`config.mk`:
```
export PLATFORM = ihp-sg13g2
export DESIGN_NAME = ysyx_22051013_regfile_wbctl
export DESIGN_NICKNAME = d
export VERILOG_FILES = /design/src/rtl/ysyx_22051013_regfile_wbctl.sv
export SDC_FILE = /design/constraint.sdc
export NUM_CORES = 1
export LEC_CHECK = 0
export BUFFER_PORTS_ARGS = -buffer_cell sg13g2_buf_2
export CAP_MARGIN = 20
export CORE_AREA = 20 20 204 207
export DETAILED_ROUTE_END_ITERATION = 8
export DIE_AREA = 0 0 224 227
export GPL_TIMING_DRIVEN = 0
export PLACE_DENSITY = 0.74
export SYNTH_ARGS = -nofsm -noshare
export SYNTH_HDL_FRONTEND = slang
export SYNTH_SLANG_ARGS = --single-unit
```
`constraint.sdc`:
```
create_clock -name clk -period 2 [get_ports clk]
set_clock_uncertainty 0.1 [all_clocks]
set_input_delay 0.1 -clock clk [delete_from_list [all_inputs] [get_ports clk]]
set_output_delay 0.1 -clock clk [all_outputs]
set_load 0.01 [all_outputs]
```
`src/rtl/ysyx_22051013_regfile_wbctl.sv`:
```
// Register file write-back arbiter and long-latency scoreboard.
// Pipeline write-back (A) always wins the single write port; long-latency results (B) wait in a one-entry buffer.
module ysyx_22051013_regfile_wbctl #(
    parameter int unsigned XLEN       = 64,
    parameter int unsigned AW         = 5,
    parameter int unsigned STARVE_MAX = 4
) (
    input  logic            clk,
    input  logic            rst,
    input  logic            issue_valid,
    input  logic            issue_long,
    input  logic [AW-1:0]   issue_rd,
    input  logic [AW-1:0]   issue_rs1,
    input  logic            issue_rs1_en,
    input  logic [AW-1:0]   issue_rs2,
    input  logic            issue_rs2_en,
    output logic            issue_stall,
    input  logic            a_valid,
    input  logic [AW-1:0]   a_addr,
    input  logic [XLEN-1:0] a_data,
    input  logic            b_valid,
    output logic            b_ready,
    input  logic [AW-1:0]   b_addr,
    input  logic [XLEN-1:0] b_data,
    output logic            rf_wen,
    output logic [AW-1:0]   rf_waddr,
    output logic [XLEN-1:0] rf_wdata,
    output logic [31:0]     busy
);

    localparam logic [3:0] STARVE_LIM = 4'(STARVE_MAX);

    logic            buf_v;
    logic [AW-1:0]   buf_addr;
    logic [XLEN-1:0] buf_data;
    logic [3:0]      starve_cnt;
    logic [31:0]     busy_nxt;

    logic drain;
    logic xfer;
    logic fire;
    logic starve;

    assign drain   = buf_v && !a_valid;
    assign b_ready = !buf_v || drain;
    assign xfer    = b_valid && b_ready;
    assign starve  = starve_cnt >= STARVE_LIM;
    assign fire    = issue_valid && !issue_stall;

    assign issue_stall = (issue_rs1_en && busy[issue_rs1])
                       || (issue_rs2_en && busy[issue_rs2])
                       || (issue_long && busy[issue_rd])
                       || (issue_valid && starve);

    // Clear is applied before set so a same-edge collision leaves the bit set.
    always_comb begin
        busy_nxt = busy;
        if (drain)
            busy_nxt[buf_addr] = 1'b0;
        if (fire && issue_long && (issue_rd != '0))
            busy_nxt[issue_rd] = 1'b1;
        busy_nxt[0] = 1'b0;
    end

    always_ff @(posedge clk or negedge rst) begin
        if (!rst) begin
            rf_wen     <= 1'b0;
            rf_waddr   <= '0;
            rf_wdata   <= '0;
            buf_v      <= 1'b0;
            buf_addr   <= '0;
            buf_data   <= '0;
            starve_cnt <= '0;
            busy       <= '0;
        end else begin
            busy <= busy_nxt;

            if (a_valid) begin
                rf_wen   <= (a_addr != '0);
                rf_waddr <= a_addr;
                rf_wdata <= a_data;
            end else if (drain) begin
                rf_wen   <= (buf_addr != '0);
                rf_waddr <= buf_addr;
                rf_wdata <= buf_data;
            end else begin
                rf_wen <= 1'b0;
            end

            if (xfer) begin
                buf_v    <= 1'b1;
                buf_addr <= b_addr;
                buf_data <= b_data;
            end else if (drain) begin
                buf_v <= 1'b0;
            end

            if (!buf_v || drain)
                starve_cnt <= '0;
            else if (starve_cnt != 4'hf)
                starve_cnt <= starve_cnt + 4'd1;
        end
    end

endmodule

```
==> implementation parameters, run 1 <==
Parameter                              Value

Finish
  Synthesis-to-layout area growth ... 44.8%
  Nets ... 1527
  Share of layout cells above drive strength 1 ... 24.5%
  Final Core Density ... 68.1%
  Ant. Diodes ... 0

Drt
  Wirelength, routed ... 50000 um
  Drt pass-1 iters ... 5
  Count of nets left with antenna violations after detail routing ... 0
  DRC Markers ... 0
  DR WL/cell ... 36.3 um
  Wire length on Metal4 ... 3110 um
  Metal2 WL ... 25500 um
  Via/cell ratio ... 6.54
  Vias post-DR ... 9017
  Amount of wire on Metal3 after detailed routing ... 21400 um
  Initial DRC Count ... 718

Pwr
  Peak supply drop ... 7850 uV
  Relative contribution of sequential cells to total power ... 51.5%
  Power density of the placed cells ... 473 nW/um2
  Total leakage power ... 0.910 uW
  Clock network fraction of total power ... 33.6%
  Share of total power in combinational logic ... 14.9%
  Int Power ... 8540 uW
  Switching component of the power ... 2220 uW
  Share of total power consumed by net switching ... 20.6%

Synthesis
  Share of the yosys chip area belonging to registers ... 54.6%
  Netlist area before placement ... 15700 um2
  Mean area per synthesized cell ... 19.1 um2
  Nets in the synthesized netlist ... 984
  Yosys warning count ... 1
  Cell variety after synth ... 32
  Dominant cells by area after synthesis ... sg13g2_dfrbpq_1 55%, sg13g2_mux2_1 9.1%, sg13g2_o21ai_1 8.0%
  Leading area contributor after synthesis ... sg13g2_dfrbpq_1
  Synth top cells by count ... 175 x sg13g2_dfrbpq_1, 139 x sg13g2_o21ai_1, 80 x sg13g2_nand2_1, 80 x sg13g2_nor2b_1, 79 x sg13g2_mux2_1
  Most frequent cell after synthesis ... sg13g2_dfrbpq_1
  Synthesis-stage register bit count ... 175
  Cells after Synth ... 823
  Main flop type after synthesis ... sg13g2_dfrbpq_1
  Area share of the largest cell type after synthesis ... 54.6%

Worst hold path
  Number of cells on the worst hold path ... 6
  Tightest Hold Check Type ... in -> reg

GRT
  Antenna violations before repair ... 0
  Global-route wire length before repair ... 73000 um
  Via count of the first global-routing pass ... 9150
  Gr ovfl total ... 0
  Overall track demand over capacity in global routing ... 12.8%
  Largest net degree at the start of global routing ... 17

Clock network
  Deepest level of the CTS H-tree ... 5
  Maximum root-to-sink buffer count ... 3
  Clk Latency, worst-skew pair ... 370 ps
  Clk sink count ... 175
  Register clock-pin slew on the reported worst setup and hold paths ... 30 ps
  Clock buffers created by TritonCTS ... 49
  TritonCTS clock tree ... built
  Post-CTS setup buffers ... 0
  CTS Root Cell ... sg13g2_buf_8

Setup path
  Crit path capture type ... output port
  Reg-to-reg endpoint ... buf_data[28]
  List of cells traversed by the critical path ... mux2_1 > and3_1 > nor4_2 > o21ai_1 > o21ai_1 > nand3_1 > buf_4 > buf_8 > nand2b_1 > buf_2
  Nature of the critical path startpoint ... register
  Crit path max-delay cell type ... sg13g2_dfrbpq_1
  Crit. Startpoint ... busy[19]
  Most frequent cell on the critical path ... sg13g2_o21ai_1
  Data arrival time at the worst-slack endpoint ... 1720 ps
  Endpoint of the worst setup timing path ... issue_stall
  Worst-path fanout max ... 5
  CP required ... 1800 ps
  Launch instance of the worst register-to-register path ... buf_v
  Register-to-register setup slack ... 120 ps
  Path depth of the worst reg2reg path ... 9
  Critical setup path kind ... reg -> out
  Crit path largest cell delay ... 230 ps

STA
  Number of hold violations in the final report ... 0
  Setup violators final ... 0
  Actual transition at the worst max-transition pin ... 339 ps
  Max-slew headroom ... 86.5%
  Final Cycle Share ... 96.0%
  Setup ws final ... 80.2 ps
  Unrepaired setup endpoints after global routing ... false
  Minimum clock period after layout ... 1920 ps
  Fmax ... 521 MHz
  Post-Route Hold Slack ... 36.0 ps
  Pins over their fanout limit ... 1
  Final Max Slew Viols ... 0

Floorplanning
  Overall die width ... 224 um
  Die Ht ... 227 um
  Number of well taps ... 0
  Floorplan die area ... 50800 um2
  Area of the core ... 33400 um2
  Number of core rows ... 48
  Number of primary I/O pins ... 265
  Initial core utilization ... 47.1%

Status
  Status ... finished with violations
  Failing checks ... fanout limit

Placement
  Post-detailed-placement half-perimeter wirelength ... 33100 um
  Number of buffers inserted by port buffering ... 253
  RD Place Congestion ... 0.621
  Placement Setup Slack ... 84.8 ps

Job
  Max-cap violations ... 0
-- critical path: cells and delay by family, from the launching register on --
family | cells | cell delay, ps
buffers and inverters | 3 | 320
DFF | 1 | 230
muxes | 1 | 140
AOI/OAI and AO/OA | 2 | 200
and+or+nand+nor | 4 | 460
-- registers in the layout (all words and copies together), names as in the netlist --
signal	flops
buf_data	64
rf_wdata	64
busy	31
buf_addr	5
rf_waddr	5
starve_cnt	4
buf_v	1
rf_wen	1
-- what timing repair did --
action / in CTS / in global routing
hold buffers: 153 / 0
setup endpoints to repair: 0 / 1
endpoints found under the hold margin: 156 / 0
gates resized for setup: 0 / 9
-- how the worst min path moves through the flow --
stage                            from            to  slack, ps
after floorplan                   rst   buf_addr[0]        100
after global placement     a_data[34]  rf_wdata[34]        170
after detailed placement   a_data[37]  rf_wdata[37]        170
after CTS                  issue_long      busy[31]         20
after global routing      issue_rd[0]      busy[10]         30
final                     issue_rd[0]      busy[10]         40
-- power groups by stage --
stage               Sequential, uW  Clock [uW]  Combinational, uW
floorplan                     5520           0                702
global placement              5560           0               1260
detailed placement            5540           0               1350
CTS                           5510        3570               1540
global route                  5570        3750               1710
finish                        5540        3610               1610
-- cells in the final DEF, fill, tap and decap left out --
cell,count
sg13g2_buf_2,259
sg13g2_dfrbpq_1,167
sg13g2_dlygate4sd3_1,153
sg13g2_buf_1,139
sg13g2_o21ai_1,139
sg13g2_nand2_1,80
sg13g2_nor2b_1,80
sg13g2_mux2_1,79
sg13g2_a21oi_1,77
sg13g2_buf_8,43
sg13g2_nand3_1,36
sg13g2_inv_1,18
sg13g2_mux4_1,17
sg13g2_buf_16,16
sg13g2_dfrbpq_2,8
sg13g2_buf_4,7
sg13g2_nand2b_1,7
sg13g2_nand3b_1,7
sg13g2_and2_1,7
sg13g2_nor2_1,6
sg13g2_nand4_1,6
sg13g2_nor3_1,5
sg13g2_and3_1,4
sg13g2_a221oi_1,4
sg13g2_and4_1,3
sg13g2_a22oi_1,2
sg13g2_or3_1,2
sg13g2_nor2_2,1
sg13g2_nor4_2,1
sg13g2_nor2b_2,1
sg13g2_nor3_2,1
sg13g2_inv_2,1
sg13g2_or2_1,1
sg13g2_or4_1,1
sg13g2_tielo,1
-- kinds of logic (layout without fill, tap and decap cells) --
logic type | count (synthesis) | count (layout) | share of synthesized area, %
simple gates | 249 | 249 | 14.0
compound gates | 222 | 222 | 13.0
flops | 175 | 175 | 54.6
mux | 96 | 96 | 13.3
buf+inv | 80 | 636 | 5.10
other cells | 1 | 1 | 0.0462
-- area by class of cell --
class	instances	area, um2
Fill cell	1355	10600
Sequential cell	175	8590
Multi-Input combinational cell	567	6330
Timing Repair Buffer	492	5420
Clock buffer	49	1500
Buffer	76	777
Clock inverter	15	81.6
Inverter	4	23.6
Tie cell	1	7.26
-- routing by layer --
layer,part of all wire [%],GRT usage (%),up-vias
Metal1,-,-,4149
Metal2,51,33.2,4397
Metal3,43,18.7,463
Metal4,6.2,0.897,8
Metal5,0.064,0,-
-- stage by stage --
stage / instances / total power (uW) / TNS (ps) / area [um2]
2_1_floorplan: 823 / 6220 / 0 / 15700
3_3_place_gp: 1076 / 6820 / -93880 / 18000
3_5_place_dp: 1162 / 6880 / 0 / 18600
4_1_cts: 1379 / 10600 / 0 / 22700
5_1_grt: 1379 / 11000 / 0 / 22700
6_report: 1379 / 10800 / 0 / 22700
(Power assumes the default switching activity.)
==> inputs of run 2 (changes only) <==
==> constraint.sdc (replaced) <==
create_clock -name clk -period 2 [get_ports clk]
set_clock_uncertainty 0.1 [all_clocks]
set_input_delay 0.4 -clock clk [delete_from_list [all_inputs] [get_ports clk]]
set_output_delay 0.4 -clock clk [all_outputs]
set_load 0.01 [all_outputs]
==> implementation parameters, run 2 (same netlist as run 1, synthesis figures left out) <==
Parameter                              Value

STA
  Pins over their fanout limit ... 1 (unchanged)
  Post-Route Hold Slack ... 93.8 ps (+57.8 ps)
  Final Cycle Share ... 103% (+6.5 points)
  Actual transition at the worst max-transition pin ... 312 ps (-27.4 ps)
  Setup violators final ... 1 (+1)
  Final Max Slew Viols ... 0 (unchanged)
  Max-slew headroom ... 87.6% (+1.1 points)
  Unrepaired setup endpoints after global routing ... true
  Number of hold violations in the final report ... 0 (unchanged)
  Fmax ... 488 MHz (-6.4%)
  Setup ws final ... -50.4 ps (-131 ps)
  Minimum clock period after layout ... 2050 ps (+131 ps)

Setup path
  Crit path largest cell delay ... 180 ps (-50 ps)
  Crit path max-delay cell type ... sg13g2_a221oi_1
  Cell type group with the largest total delay on the critical path ... simple AND/OR/NAND/NOR gates
  Count of buffer and inverter cells on the critical path ... 4 (+1)
  Critical setup path kind ... in -> out
  WP depth ... 11 (+1)
  Register-to-register setup slack ... 170 ps (+50 ps)
  Data arrival time at the worst-slack endpoint ... 1550 ps (-170 ps)
  Crit path capture type ... output port
  CP required ... 1500 ps (-300 ps)
  Nature of the critical path startpoint ... primary input
  Worst-path fanout max ... 8 (+3)
  List of cells traversed by the critical path ... buf_2 > buf_4 > buf_8 > nor2b_2 > and2_2 > a221oi_1 > o21ai_1 > o21ai_1 > nand3_1 > nand2b_1 > buf_2
  Launch instance of the worst register-to-register path ... busy[14]
  Reg-to-reg endpoint ... busy[19]
  Path depth of the worst reg2reg path ... 11 (+2)

Pwr
  Peak supply drop ... 7640 uV (-2.6%)
  Total leakage power ... 0.967 uW (+6.3%)
  Power density of the placed cells ... 511 nW/um2 (+8.0%)

Floorplanning
  Number of primary I/O pins ... 265 (unchanged)
  Floorplan die area ... 50800 um2 (unchanged)
  Number of core rows ... 48 (unchanged)
  Initial core utilization ... 47.1% (unchanged)
  Number of well taps ... 0 (unchanged)
  Die Ht ... 227 um (unchanged)
  Overall die width ... 224 um (unchanged)
  Area of the core ... 33400 um2 (unchanged)

Status
  Failing checks ... fanout limit, setup timing
  Status ... finished with violations

Finish
  Largest registers in the final layout ... buf_data x64, rf_wdata x64, busy x31
  Synthesis-to-layout area growth ... 31.0%
  Finished Cell Area ... 20600 um2 (-9.5%)
  Share of layout cells above drive strength 1 ... 29.5% (+5.0 points)
  Most common cell after layout, fill and taps aside ... sg13g2_buf_2
  Nets ... 1401 (-8.3%)
  Fillers ... 1657 (+22%)
  Highest-count cells in the layout ignoring fill and taps ... 263 x sg13g2_buf_2, 156 x sg13g2_buf_1, 148 x sg13g2_dfrbpq_1
  Ant. Diodes ... 0 (unchanged)

GRT
  Gr ovfl total ... 0 (unchanged)
  Largest net degree at the start of global routing ... 17 (unchanged)
  Overall track demand over capacity in global routing ... 10.9% (-1.8 points)
  Via count of the first global-routing pass ... 8240 (-9.9%)
  Antenna violations before repair ... 0 (unchanged)
  Global-route wire length before repair ... 62400 um (-15%)

Clock network
  TritonCTS clock tree ... built
  Clk Latency, worst-skew pair ... 370 ps (about the same)
  Maximum root-to-sink buffer count ... 3 (unchanged)
  Clk sink count ... 175 (unchanged)
  Clock buffers created by TritonCTS ... 49 (unchanged)
  Register clock-pin slew on the reported worst setup and hold paths ... 30 ps (about the same)
  Deepest level of the CTS H-tree ... 5 (unchanged)
  CTS Root Cell ... sg13g2_buf_8
  Cts hold-fix bufs ... 0 (-100%)

Drt
  Via/cell ratio ... 6.26 (-4.3%)
  DRC Markers ... 0 (unchanged)
  Drt pass-1 iters ... 4 (-1)
  Wirelength, routed ... 42500 um (-15%)
  Initial DRC Count ... 485 (-32%)
  DR WL/cell ... 33.9 um (-6.5%)
  Vias post-DR ... 7844 (-13%)
  Count of nets left with antenna violations after detail routing ... 0 (unchanged)

Job
  Max-cap violations ... 0 (unchanged)

Worst hold path
  Tightest Hold Check Type ... in -> reg
  Hold wc startpoint ... a_data[36]
  Number of cells on the worst hold path ... 3 (-3)
  Endpoint, Worst Hold ... rf_wdata[36]

Placement
  RD Place Congestion ... 0.621 (unchanged)
  Number of buffers inserted by port buffering ... 253 (unchanged)
  Post-DP Area ... 18600 um2 (unchanged)
  Post-detailed-placement half-perimeter wirelength ... 33100 um (unchanged)
[run 2: worst max-delay path by stage]
stage | startpoint | endpoint | slack [ps]
finish | issue_rd[4] | issue_stall | -50
global route | busy[6] | issue_stall | -90
CTS | busy[31] | issue_stall | -50
detailed placement | issue_rs1[2] | issue_stall | -400
global placement | rst | busy[31] | -920
floorplan | issue_rs2[1] | issue_stall | 70
[run 2: area by class of cell]
cell class              count  area (um2)  share of cell area [%]
plain buffers              71         715                    3.48
clock buffers              49        1500                    7.31
clock inverters            15        81.6                   0.397
inverters                   4        23.6                   0.115
multi-input cells         567        6340                    30.8
flip-flops and latches    175        8620                    41.9
tie cells                   1        7.26                  0.0353
repair buffers            371        3270                    15.9
[run 2: metrics by stage]
step                      setup TNS, ps  worst slack (ps)  instances  total power, uW  util (%)
final                             -50.4             -50.4       1253            10500      61.7
after floorplan                       0              73.3        823             6220         -
after CTS                         -53.0             -53.0       1249            10500      61.6
after global routing              -91.6             -91.6       1253            10800      61.7
after global placement          -146540              -924       1076             6820      53.9
after detailed placement          -5930              -398       1162             6880      55.8
[run 2: metal layers]
metal	up-vias	wire length (um)	GRT usage (%)	part of all wire [%]
Metal1	3895	-	-	-
Metal2	3706	21500	27.0	51
Metal3	243	19600	17.5	46
Metal4	0	1440	0.253	3.4
Metal5	-	0	0	0
[run 2: what timing repair did]
item / 4_1_cts / 5_1_grt
pin swaps: 6 / 8
gates resized for setup: 52 / 1
setup buffers: 27 / 6
cloned: 0 / 0
setup endpoints to repair: 1 / 11
[run 2: worst register-to-register path: stages, from the launching register on]
cell and delay, ps:
sg13g2_dfrbpq_2 210, sg13g2_mux4_1 190, sg13g2_mux2_1 110, sg13g2_and2_1 70, sg13g2_or3_1 140, sg13g2_nand4_1 50
sg13g2_nand3_1 110, sg13g2_buf_1 90, sg13g2_buf_1 170, sg13g2_buf_8 120, sg13g2_buf_1 160, sg13g2_o21ai_1 140
[run 2: report_power, final]
group	switching, uW	total [uW]	internal (uW)
Combinational	694	1430	741
Sequential	220	5520	5300
Clock	1170	3570	2390
